**config.mk**
```make
export PLATFORM = ihp-sg13g2
export DESIGN_NAME = kiss99_index_source_flat
export DESIGN_NICKNAME = d
export VERILOG_FILES = /design/src/rtl/kiss99_index_source_if.sv /design/src/rtl/kiss99_index_source.sv /design/src/flat_wrapper.sv
export SDC_FILE = /design/constraint.sdc
export NUM_CORES = 2
export LEC_CHECK = 0
export CORE_MARGIN = 20
export CORE_UTILIZATION = 30
export DETAILED_ROUTE_END_ITERATION = 6
export DONT_BUFFER_PORTS = 1
export HOLD_SLACK_MARGIN = 0.08
export SLEW_MARGIN = 0
export SYNTH_ARGS = -nofsm -noshare
export SYNTH_HDL_FRONTEND = slang
export SYNTH_SLANG_ARGS = --single-unit
```
**constraint.sdc**
```tcl
create_clock -name clk -period 9.8 [get_ports clk]
set_clock_uncertainty 0.2 [all_clocks]
set_input_delay 1.96 -clock clk [delete_from_list [all_inputs] [get_ports clk]]
set_output_delay 1.96 -clock clk [all_outputs]
set_load 0.05 [all_outputs]
```
**src/rtl/kiss99_index_source_if.sv**
```systemverilog
// kiss99_index_source_if: seed load, index request and result handshakes.
// Signals: seed_*, req_valid/req_ready/req_len, idx_valid/idx_ready/idx/raw/len_err.
interface kiss99_index_source_if;
  logic        seed_valid;
  logic [31:0] seed_z;
  logic [31:0] seed_w;
  logic [31:0] seed_jsr;
  logic [31:0] seed_jcong;
  logic        req_valid;
  logic        req_ready;
  logic [31:0] req_len;
  logic        idx_valid;
  logic        idx_ready;
  logic [31:0] idx;
  logic [31:0] raw;
  logic        len_err;

  modport master (
    output seed_valid, seed_z, seed_w,
    output seed_jsr, seed_jcong,
    output req_valid, req_len, idx_ready,
    input  req_ready, idx_valid, idx,
    input  raw, len_err
  );

  modport slave (
    input  seed_valid, seed_z, seed_w,
    input  seed_jsr, seed_jcong,
    input  req_valid, req_len, idx_ready,
    output req_ready, idx_valid, idx,
    output raw, len_err
  );
endinterface

```
**src/rtl/kiss99_index_source.sv**
```systemverilog
// kiss99_index_source: ProgPoW KISS99 word generator reduced mod req_len.
// Ports: clk, rst_n (async low), bus (slave modport of kiss99_index_source_if).
// Option: KISS99_IDX_POW2_FAST_EN masks power-of-two lengths in GEN.
module kiss99_index_source (
  input logic                   clk,
  input logic                   rst_n,
  kiss99_index_source_if.slave  bus
);

  typedef enum logic [1:0] {
    IDLE,
    GEN,
    DIV,
    OUT
  } state_t;

  state_t      state;
  logic [31:0] z, w, jsr, jcong;
  logic [31:0] len_q;
  logic [31:0] dq;
  logic [31:0] rem;
  logic [4:0]  cnt;
  logic [31:0] idx_q, raw_q;
  logic        err_q, valid_q;

  logic [31:0] z_n, w_n, mwc;
  logic [31:0] j1, j2, jsr_n, jc_n;
  logic [31:0] raw_n;
  logic [32:0] trial, diff;

  always_comb begin
    z_n   = 32'd36969 * {16'd0, z[15:0]}
          + {16'd0, z[31:16]};
    w_n   = 32'd18000 * {16'd0, w[15:0]}
          + {16'd0, w[31:16]};
    mwc   = {z_n[15:0], 16'd0} + w_n;
    j1    = jsr ^ (jsr << 17);
    j2    = j1 ^ (j1 >> 13);
    jsr_n = j2 ^ (j2 << 5);
    jc_n  = 32'd69069 * jcong + 32'd1234567;
    raw_n = (mwc ^ jc_n) + jsr_n;
  end

  // 33-bit trial remainder; diff[32] set means a borrow.
  always_comb begin
    trial = {rem, dq[31]};
    diff  = trial - {1'b0, len_q};
  end

  assign bus.req_ready = (state == IDLE)
                       && !bus.seed_valid;
  assign bus.idx_valid = valid_q;
  assign bus.idx       = idx_q;
  assign bus.raw       = raw_q;
  assign bus.len_err   = err_q;

  always_ff @(posedge clk or negedge rst_n) begin
    if (!rst_n) begin
      state   <= IDLE;
      z       <= 32'd362436069;
      w       <= 32'd521288629;
      jsr     <= 32'd123456789;
      jcong   <= 32'd380116160;
      len_q   <= '0;
      dq      <= '0;
      rem     <= '0;
      cnt     <= '0;
      idx_q   <= '0;
      raw_q   <= '0;
      err_q   <= 1'b0;
      valid_q <= 1'b0;
    end else if (bus.seed_valid) begin
      z       <= bus.seed_z;
      w       <= bus.seed_w;
      jsr     <= bus.seed_jsr;
      jcong   <= bus.seed_jcong;
      valid_q <= 1'b0;
      state   <= IDLE;
    end else begin
      unique case (state)
        IDLE: begin
          if (bus.req_valid) begin
            len_q <= bus.req_len;
            state <= GEN;
          end
        end
        GEN: begin
          z     <= z_n;
          w     <= w_n;
          jsr   <= jsr_n;
          jcong <= jc_n;
          raw_q <= raw_n;
          dq    <= raw_n;
          rem   <= '0;
          cnt   <= '0;
          err_q <= 1'b0;
          if (len_q == '0) begin
            idx_q   <= '0;
            err_q   <= 1'b1;
            valid_q <= 1'b1;
            state   <= OUT;
          end
`ifdef KISS99_IDX_POW2_FAST_EN
          else if ((len_q & (len_q - 32'd1)) == '0) begin
            idx_q   <= raw_n & (len_q - 32'd1);
            valid_q <= 1'b1;
            state   <= OUT;
          end
`endif
          else begin
            state <= DIV;
          end
        end
        DIV: begin
          dq  <= {dq[30:0], 1'b0};
          cnt <= cnt + 5'd1;
          if (cnt == 5'd31) begin
            idx_q   <= diff[32] ? trial[31:0]
                                : diff[31:0];
            valid_q <= 1'b1;
            state   <= OUT;
          end else begin
            rem <= diff[32] ? trial[31:0]
                            : diff[31:0];
          end
        end
        OUT: begin
          if (bus.idx_ready) begin
            valid_q <= 1'b0;
            state   <= IDLE;
          end
        end
        default: state <= IDLE;
      endcase
    end
  end

endmodule
```
**src/flat_wrapper.sv**
```systemverilog
// flat-port wrapper written by rule: the top's interface ports become plain ports
module kiss99_index_source_flat 
  (clk, rst_n, bus_seed_valid, bus_seed_z, bus_seed_w, bus_seed_jsr, bus_seed_jcong, bus_req_valid, bus_req_len, bus_idx_ready, bus_req_ready, bus_idx_valid, bus_idx, bus_raw, bus_len_err);
  kiss99_index_source_if bus_i ();
  input logic clk;
  input logic rst_n;
  input wire logic [$bits(bus_i.seed_valid)-1:0] bus_seed_valid;
  input wire logic [$bits(bus_i.seed_z)-1:0] bus_seed_z;
  input wire logic [$bits(bus_i.seed_w)-1:0] bus_seed_w;
  input wire logic [$bits(bus_i.seed_jsr)-1:0] bus_seed_jsr;
  input wire logic [$bits(bus_i.seed_jcong)-1:0] bus_seed_jcong;
  input wire logic [$bits(bus_i.req_valid)-1:0] bus_req_valid;
  input wire logic [$bits(bus_i.req_len)-1:0] bus_req_len;
  input wire logic [$bits(bus_i.idx_ready)-1:0] bus_idx_ready;
  output wire logic [$bits(bus_i.req_ready)-1:0] bus_req_ready;
  output wire logic [$bits(bus_i.idx_valid)-1:0] bus_idx_valid;
  output wire logic [$bits(bus_i.idx)-1:0] bus_idx;
  output wire logic [$bits(bus_i.raw)-1:0] bus_raw;
  output wire logic [$bits(bus_i.len_err)-1:0] bus_len_err;
  assign bus_i.seed_valid = bus_seed_valid;
  assign bus_i.seed_z = bus_seed_z;
  assign bus_i.seed_w = bus_seed_w;
  assign bus_i.seed_jsr = bus_seed_jsr;
  assign bus_i.seed_jcong = bus_seed_jcong;
  assign bus_i.req_valid = bus_req_valid;
  assign bus_i.req_len = bus_req_len;
  assign bus_i.idx_ready = bus_idx_ready;
  assign bus_req_ready = bus_i.req_ready;
  assign bus_idx_valid = bus_i.idx_valid;
  assign bus_idx = bus_i.idx;
  assign bus_raw = bus_i.raw;
  assign bus_len_err = bus_i.len_err;
  kiss99_index_source u_core (.clk(clk), .rst_n(rst_n), .bus(bus_i));
endmodule
```
Word level (Yosys, flattened, before mapping). Index checks and enable logic that the tools add are counted.

Word-level logic and storage cells: 81. Output and inout bits: 67. Register bits: 297. Bits of input ports: 165.

Eq/ne operators: 11. Multipliers: 3. Bitwise gates (word level): 5. Reductions and logical operators: 14. Add/subtract/negate cells: 7. Mux-type cells: 28.

Operators by type and width (count): $mux W32 (12); $pmux W32 S2 (3); $xor A32 B32 Y32 (3); $add A32 B32 Y32 (2); $sub A33 B32 Y33 (1); $add A31 B16 Y32 (1); $add A32 B16 Y32 (1); $add A32 B21 Y32 const B (1); $logic_not A32 Y1 (1); $mul A16 B16 Y32 const A (1); $mul A17 B32 Y32 const A (1); $xor A32 B19 Y32 (1); $mul A11 B16 Y27 const A (1); $pmux W5 S2 (1); $reduce_and A3 Y1 (3); $mux W2 (4); $pmux W2 S4 (1); $reduce_and A4 Y1 (2); $mux W1 (6); $ne A3 B2 Y1 const B (2); $ne A3 B3 Y1 const B (2); $add A5 B1 Y5 const B (1); $eq A5 B5 Y1 const B (1); $eq A2 B2 Y1 const B (2); 11 further kinds (14).

Logic depth before layout (Yosys ltp).
Word-level depth: 6. Depth in mapped cells: 43. Gate-level depth less buffers: 30.

Worst setup path after synthesis. OpenSTA, ideal clock, no wires.

Path type: input to output. From: input bus_seed_valid. To: output bus_req_ready. Slack: 4.738 ns. Stages: 4. Buffers on the path: 3. Arrival: 2.902 ns. Cell sequence: buf_1 -> buf_1 -> buf_1 -> nor3_1.

Word-level cells in the longest chain between the ends: 2.

RTL lines: start, declared (line flat_wrapper.sv:7) `input wire logic [$bits(bus_i.seed_valid)-1:0] bus_seed_valid;`; $logic_not A1 Y1 (line kiss99_index_source.sv:51) `&& !bus.seed_valid;`; $logic_and A1 B1 Y1 (line kiss99_index_source.sv:51); end, declared (line flat_wrapper.sv:15) `output wire logic [$bits(bus_i.req_ready)-1:0] bus_req_ready;`.

Every way passes these cells.

Final worst setup path.
From: register u_core.w[4]. To: register u_core.dq[31].

Word-level cells in the longest chain between the ends: 6.

RTL lines: start, declared (line kiss99_index_source.sv:18) `logic [31:0] z, w, jsr, jcong;`; start signal, assigned (line kiss99_index_source.sv:74) `w <= bus.seed_w;`; start signal, assigned (line kiss99_index_source.sv:89) `w <= w_n;`; $mul A11 B16 Y27 (line kiss99_index_source.sv:34) `w_n = 32'd18000 * {16'd0, w[15:0]}`; $add A31 B16 Y32 (line kiss99_index_source.sv:35) `+ {16'd0, w[31:16]};`; $add A32 B32 Y32 (line kiss99_index_source.sv:36) `mwc = {z_n[15:0], 16'd0} + w_n;`; $xor A32 B32 Y32 (line kiss99_index_source.sv:41) `raw_n = (mwc ^ jc_n) + jsr_n;`; $add A32 B32 Y32 (line kiss99_index_source.sv:41); $pmux W32 S2 (line kiss99_index_source.sv:80) `unique case (state)`; end signal, assigned (line kiss99_index_source.sv:93) `dq <= raw_n;`; end signal, assigned (line kiss99_index_source.sv:115) `dq <= {dq[30:0], 1'b0};`; end, declared (line kiss99_index_source.sv:20) `logic [31:0] dq;`.

Every way passes these cells. A chain may end at the register's enable or synchronous reset.

==> impl_metrics.tcl <==
set metrics [dict create \
    syn_inst 5797 \
    grt_first_pass_wirelength_um 262000 \
    critPathKind "reg -> reg" \
    die-area_sq_mm 0.273 \
    clk_pin_slew_ps 30 \
    dp_hpwl_um 146000 \
    maxSlewViolCount 0 \
    worst_slew_pin_slew_ps 1090 \
    cts_tree "done" \
    grt_pass1_vias 36200 \
    cap_violations 0 \
    ys.flop_type "dfrbpq_1" \
    final_antenna_net_count 0 \
    hp-class "reg -> reg" \
    ctsResizeCount 0 \
    ys_ff_latch 297 \
    vias 38000 \
    worstSetupEndpointType "register" \
    row_count 127 \
    postCtsSetupBuffers 0 \
    start_util 0.302 \
    drc_errors 0 \
    first_iter_violations 2589 \
    start_kind "register" \
    drive_gt1_frac 0.0139 \
    area_delta_synth_final_pct -1.93 \
    portBuffers 0 \
    critPathSlowestCell "xor2_1" \
    clock_path_buffers 3 \
    ys_seq_area_frac 0.208 \
    antenna_found_initial 4 \
    crit_buf_inv 6 \
    r2r-end "u_core.dq[31]$_DFFE_PN0P_" \
    grt_overflow_total 0 \
    max_freq_ghz 0.158 \
    reg2regPathDepth 35 \
    synth_cell_types 44 \
    cpPeakStageDelay_ps 360 \
    synth.area.top_cells "dfrbpq_1, xnor2_1, o21ai_1" \
    slew_headroom 0.564 \
    grt_max_degree 298 \
    clkSinkCount 297 \
    synth_area_leader_cell "dfrbpq_1" \
    die_x_um 523 \
    critPathMaxFanout 8 \
    path_delay_family "compound AO/OA/AOI/OAI gates" \
    wl_per_cell_um 32.1 \
    clock-root-buffer "buf_16" \
    worstPathRequired_ps 9750 \
    startpoint "u_core.w[4]$_DFFE_PN1P_" \
    numCtsBuffers 47 \
    syn_area_per_cell_sq_um 12.1 \
    syn-num-nets 5962 \
    synth_common_cells "xnor2_1, o21ai_1, nand2_1, nor2_1, buf_1" \
    clock_latency_ps 300 \
    crit_end "u_core.dq[31]$_DFFE_PN0P_" \
    hold_viol_final 0 \
    io_pins 232 \
    synth_top_area_frac 0.208 \
    setup_viol_count_final 0 \
    cp.depth 35 \
    vias_per_cell 6.85 \
    finalCriticalPeriod_ps 6350 \
    wl_um 178000 \
    outcome "completed" \
    crit_arrival_ps 6300 \
    firstDrtPassIters 5 \
    holdBufCountCts 0 \
    timing.final.crit_share 0.648 \
    ctsHtreeMaxLevel 3 \
    final_nets 5711 \
    yosys.cell_count.top_type "xnor2_1" \
    rsz0062_at_grt "false" \
    drv_fanout 0 \
    cp_common_cell "buf_1" \
    die_height_um 523 \
    rrSetupSlack_ps 3450 \
    regToRegStartpoint "u_core.w[4]$_DFFE_PN1P_" \
    globalplace.congestion 0.535 \
    taps 0 \
    track_usage 0.0813 \
    synth_area_sq_mm 0.0699 \
    setup_tns_ps 0 \
    core_area_sq_mm 0.232 \
    yosysWarnings 1 \
]
-- how the worst min path moves through the flow --
stage / from / slack (ps) / to / depth (start not counted)
4_1_cts: u_core.dq[26]$_DFFE_PN0P_ / 80 / u_core.dq[26]$_DFFE_PN0P_ / 2
3_5_place_dp: u_core.dq[26]$_DFFE_PN0P_ / 80 / u_core.dq[26]$_DFFE_PN0P_ / 2
5_1_grt: u_core.dq[13]$_DFFE_PN0P_ / 100 / u_core.dq[13]$_DFFE_PN0P_ / 2
6_report: u_core.dq[23]$_DFFE_PN0P_ / 80 / u_core.dq[23]$_DFFE_PN0P_ / 2
2_1_floorplan: u_core.dq[18]$_DFFE_PN0P_ / 60 / u_core.dq[18]$_DFFE_PN0P_ / 2
3_3_place_gp: u_core.dq[9]$_DFFE_PN0P_ / 70 / u_core.dq[9]$_DFFE_PN0P_ / 2
-- cell usage in the layout, fill, tap and decap left out, types with 3 or more instances in the layout --
cell      Yosys  final
xnor2_1     770    770
o21ai_1     716    716
nand2_1     683    683
nor2_1      522    522
a21oi_1     425    425
buf_1       452    353
dfrbpq_1    297    297
xor2_1      207    207
inv_1       191    193
nand2b_1    156    156
nor2b_1     124    124
nor3_1      120    120
nand3_1     116    116
a21o_1      110    110
and2_1      107    107
mux2_1      105    105
a22oi_1     101    101
a221oi_1    100    100
or2_1        70     70
buf_16        8     49
nor4_1       46     46
nand4_1      38     38
nand3b_1     34     34
or3_1        26     26
and3_1       25     25
and4_1       15     15
or4_1        14     14
inv_2         6      7
nand2_2       3      3
nor2_2        3      3
a21o_2        3      3
-- per-stage QoR --
stage	hold slack (ps)	util	setup slack (ps)	cell area (sq um)	std cells
6_report	81.3	0.296	3450	68600	5551
5_1_grt	99.5	0.296	2930	68600	5550
4_1_cts	82.4	0.296	3560	68600	5550
3_5_place_dp	76.0	0.286	3560	66300	5497
3_3_place_gp	71.9	0.286	3750	66300	5497
2_1_floorplan	61.6	-	4740	69900	5797
-- registers in the layout (all words and copies together) (netlist names) --
register and count:
u_core.jcong 32, u_core.bus.idx 32, u_core.len_q 32, u_core.w 32
u_core.rem 32, u_core.dq 32, u_core.bus.idx_valid 1, u_core.bus.len_err 1
u_core.cnt 5, u_core.jsr 32, u_core.state 2, u_core.z 32
u_core.bus.raw 32
-- kinds of logic (layout without fill, tap and decap cells) --
kind of cell,after synthesis,in the layout,synth area share
AO/OA/AOI/OAI,1457,1457,0.205
XOR/XNOR,977,977,0.203
buffers and inverters,851,604,0.104
flip-flops,297,297,0.208
multiplexers,107,107,0.0278
other,0,1,0
AND/OR/NAND/NOR,2108,2108,0.252
-- per-layer routing --
metal,share of wire,GRT usage,wire length (um),up-vias
Metal5,0.0077,0.00191,1360,-
Metal4,0.057,0.00505,10100,59
Metal3,0.49,0.144,86900,1420
Metal2,0.45,0.177,79700,17600
Metal1,-,-,-,18900
-- area by class of cell --
type	instances	area (sq um)
multi-input cells	4649	48100
clock inverters	3	18.1
diodes	1	5.44
fillers	15900	163000
flip-flops and latches	297	14500
repair buffers	353	2560
inverters	198	1090
clock buffers	50	2250
-- worst min-delay path, stage by stage (launching register included) --
cell and delay (ps):
dfrbpq_1 170, nand2_1 40, o21ai_1 40
Power is left out: the tool's default activity adds up to more than one toggle a clock period on the data nets, which glitch-free logic cannot reach.
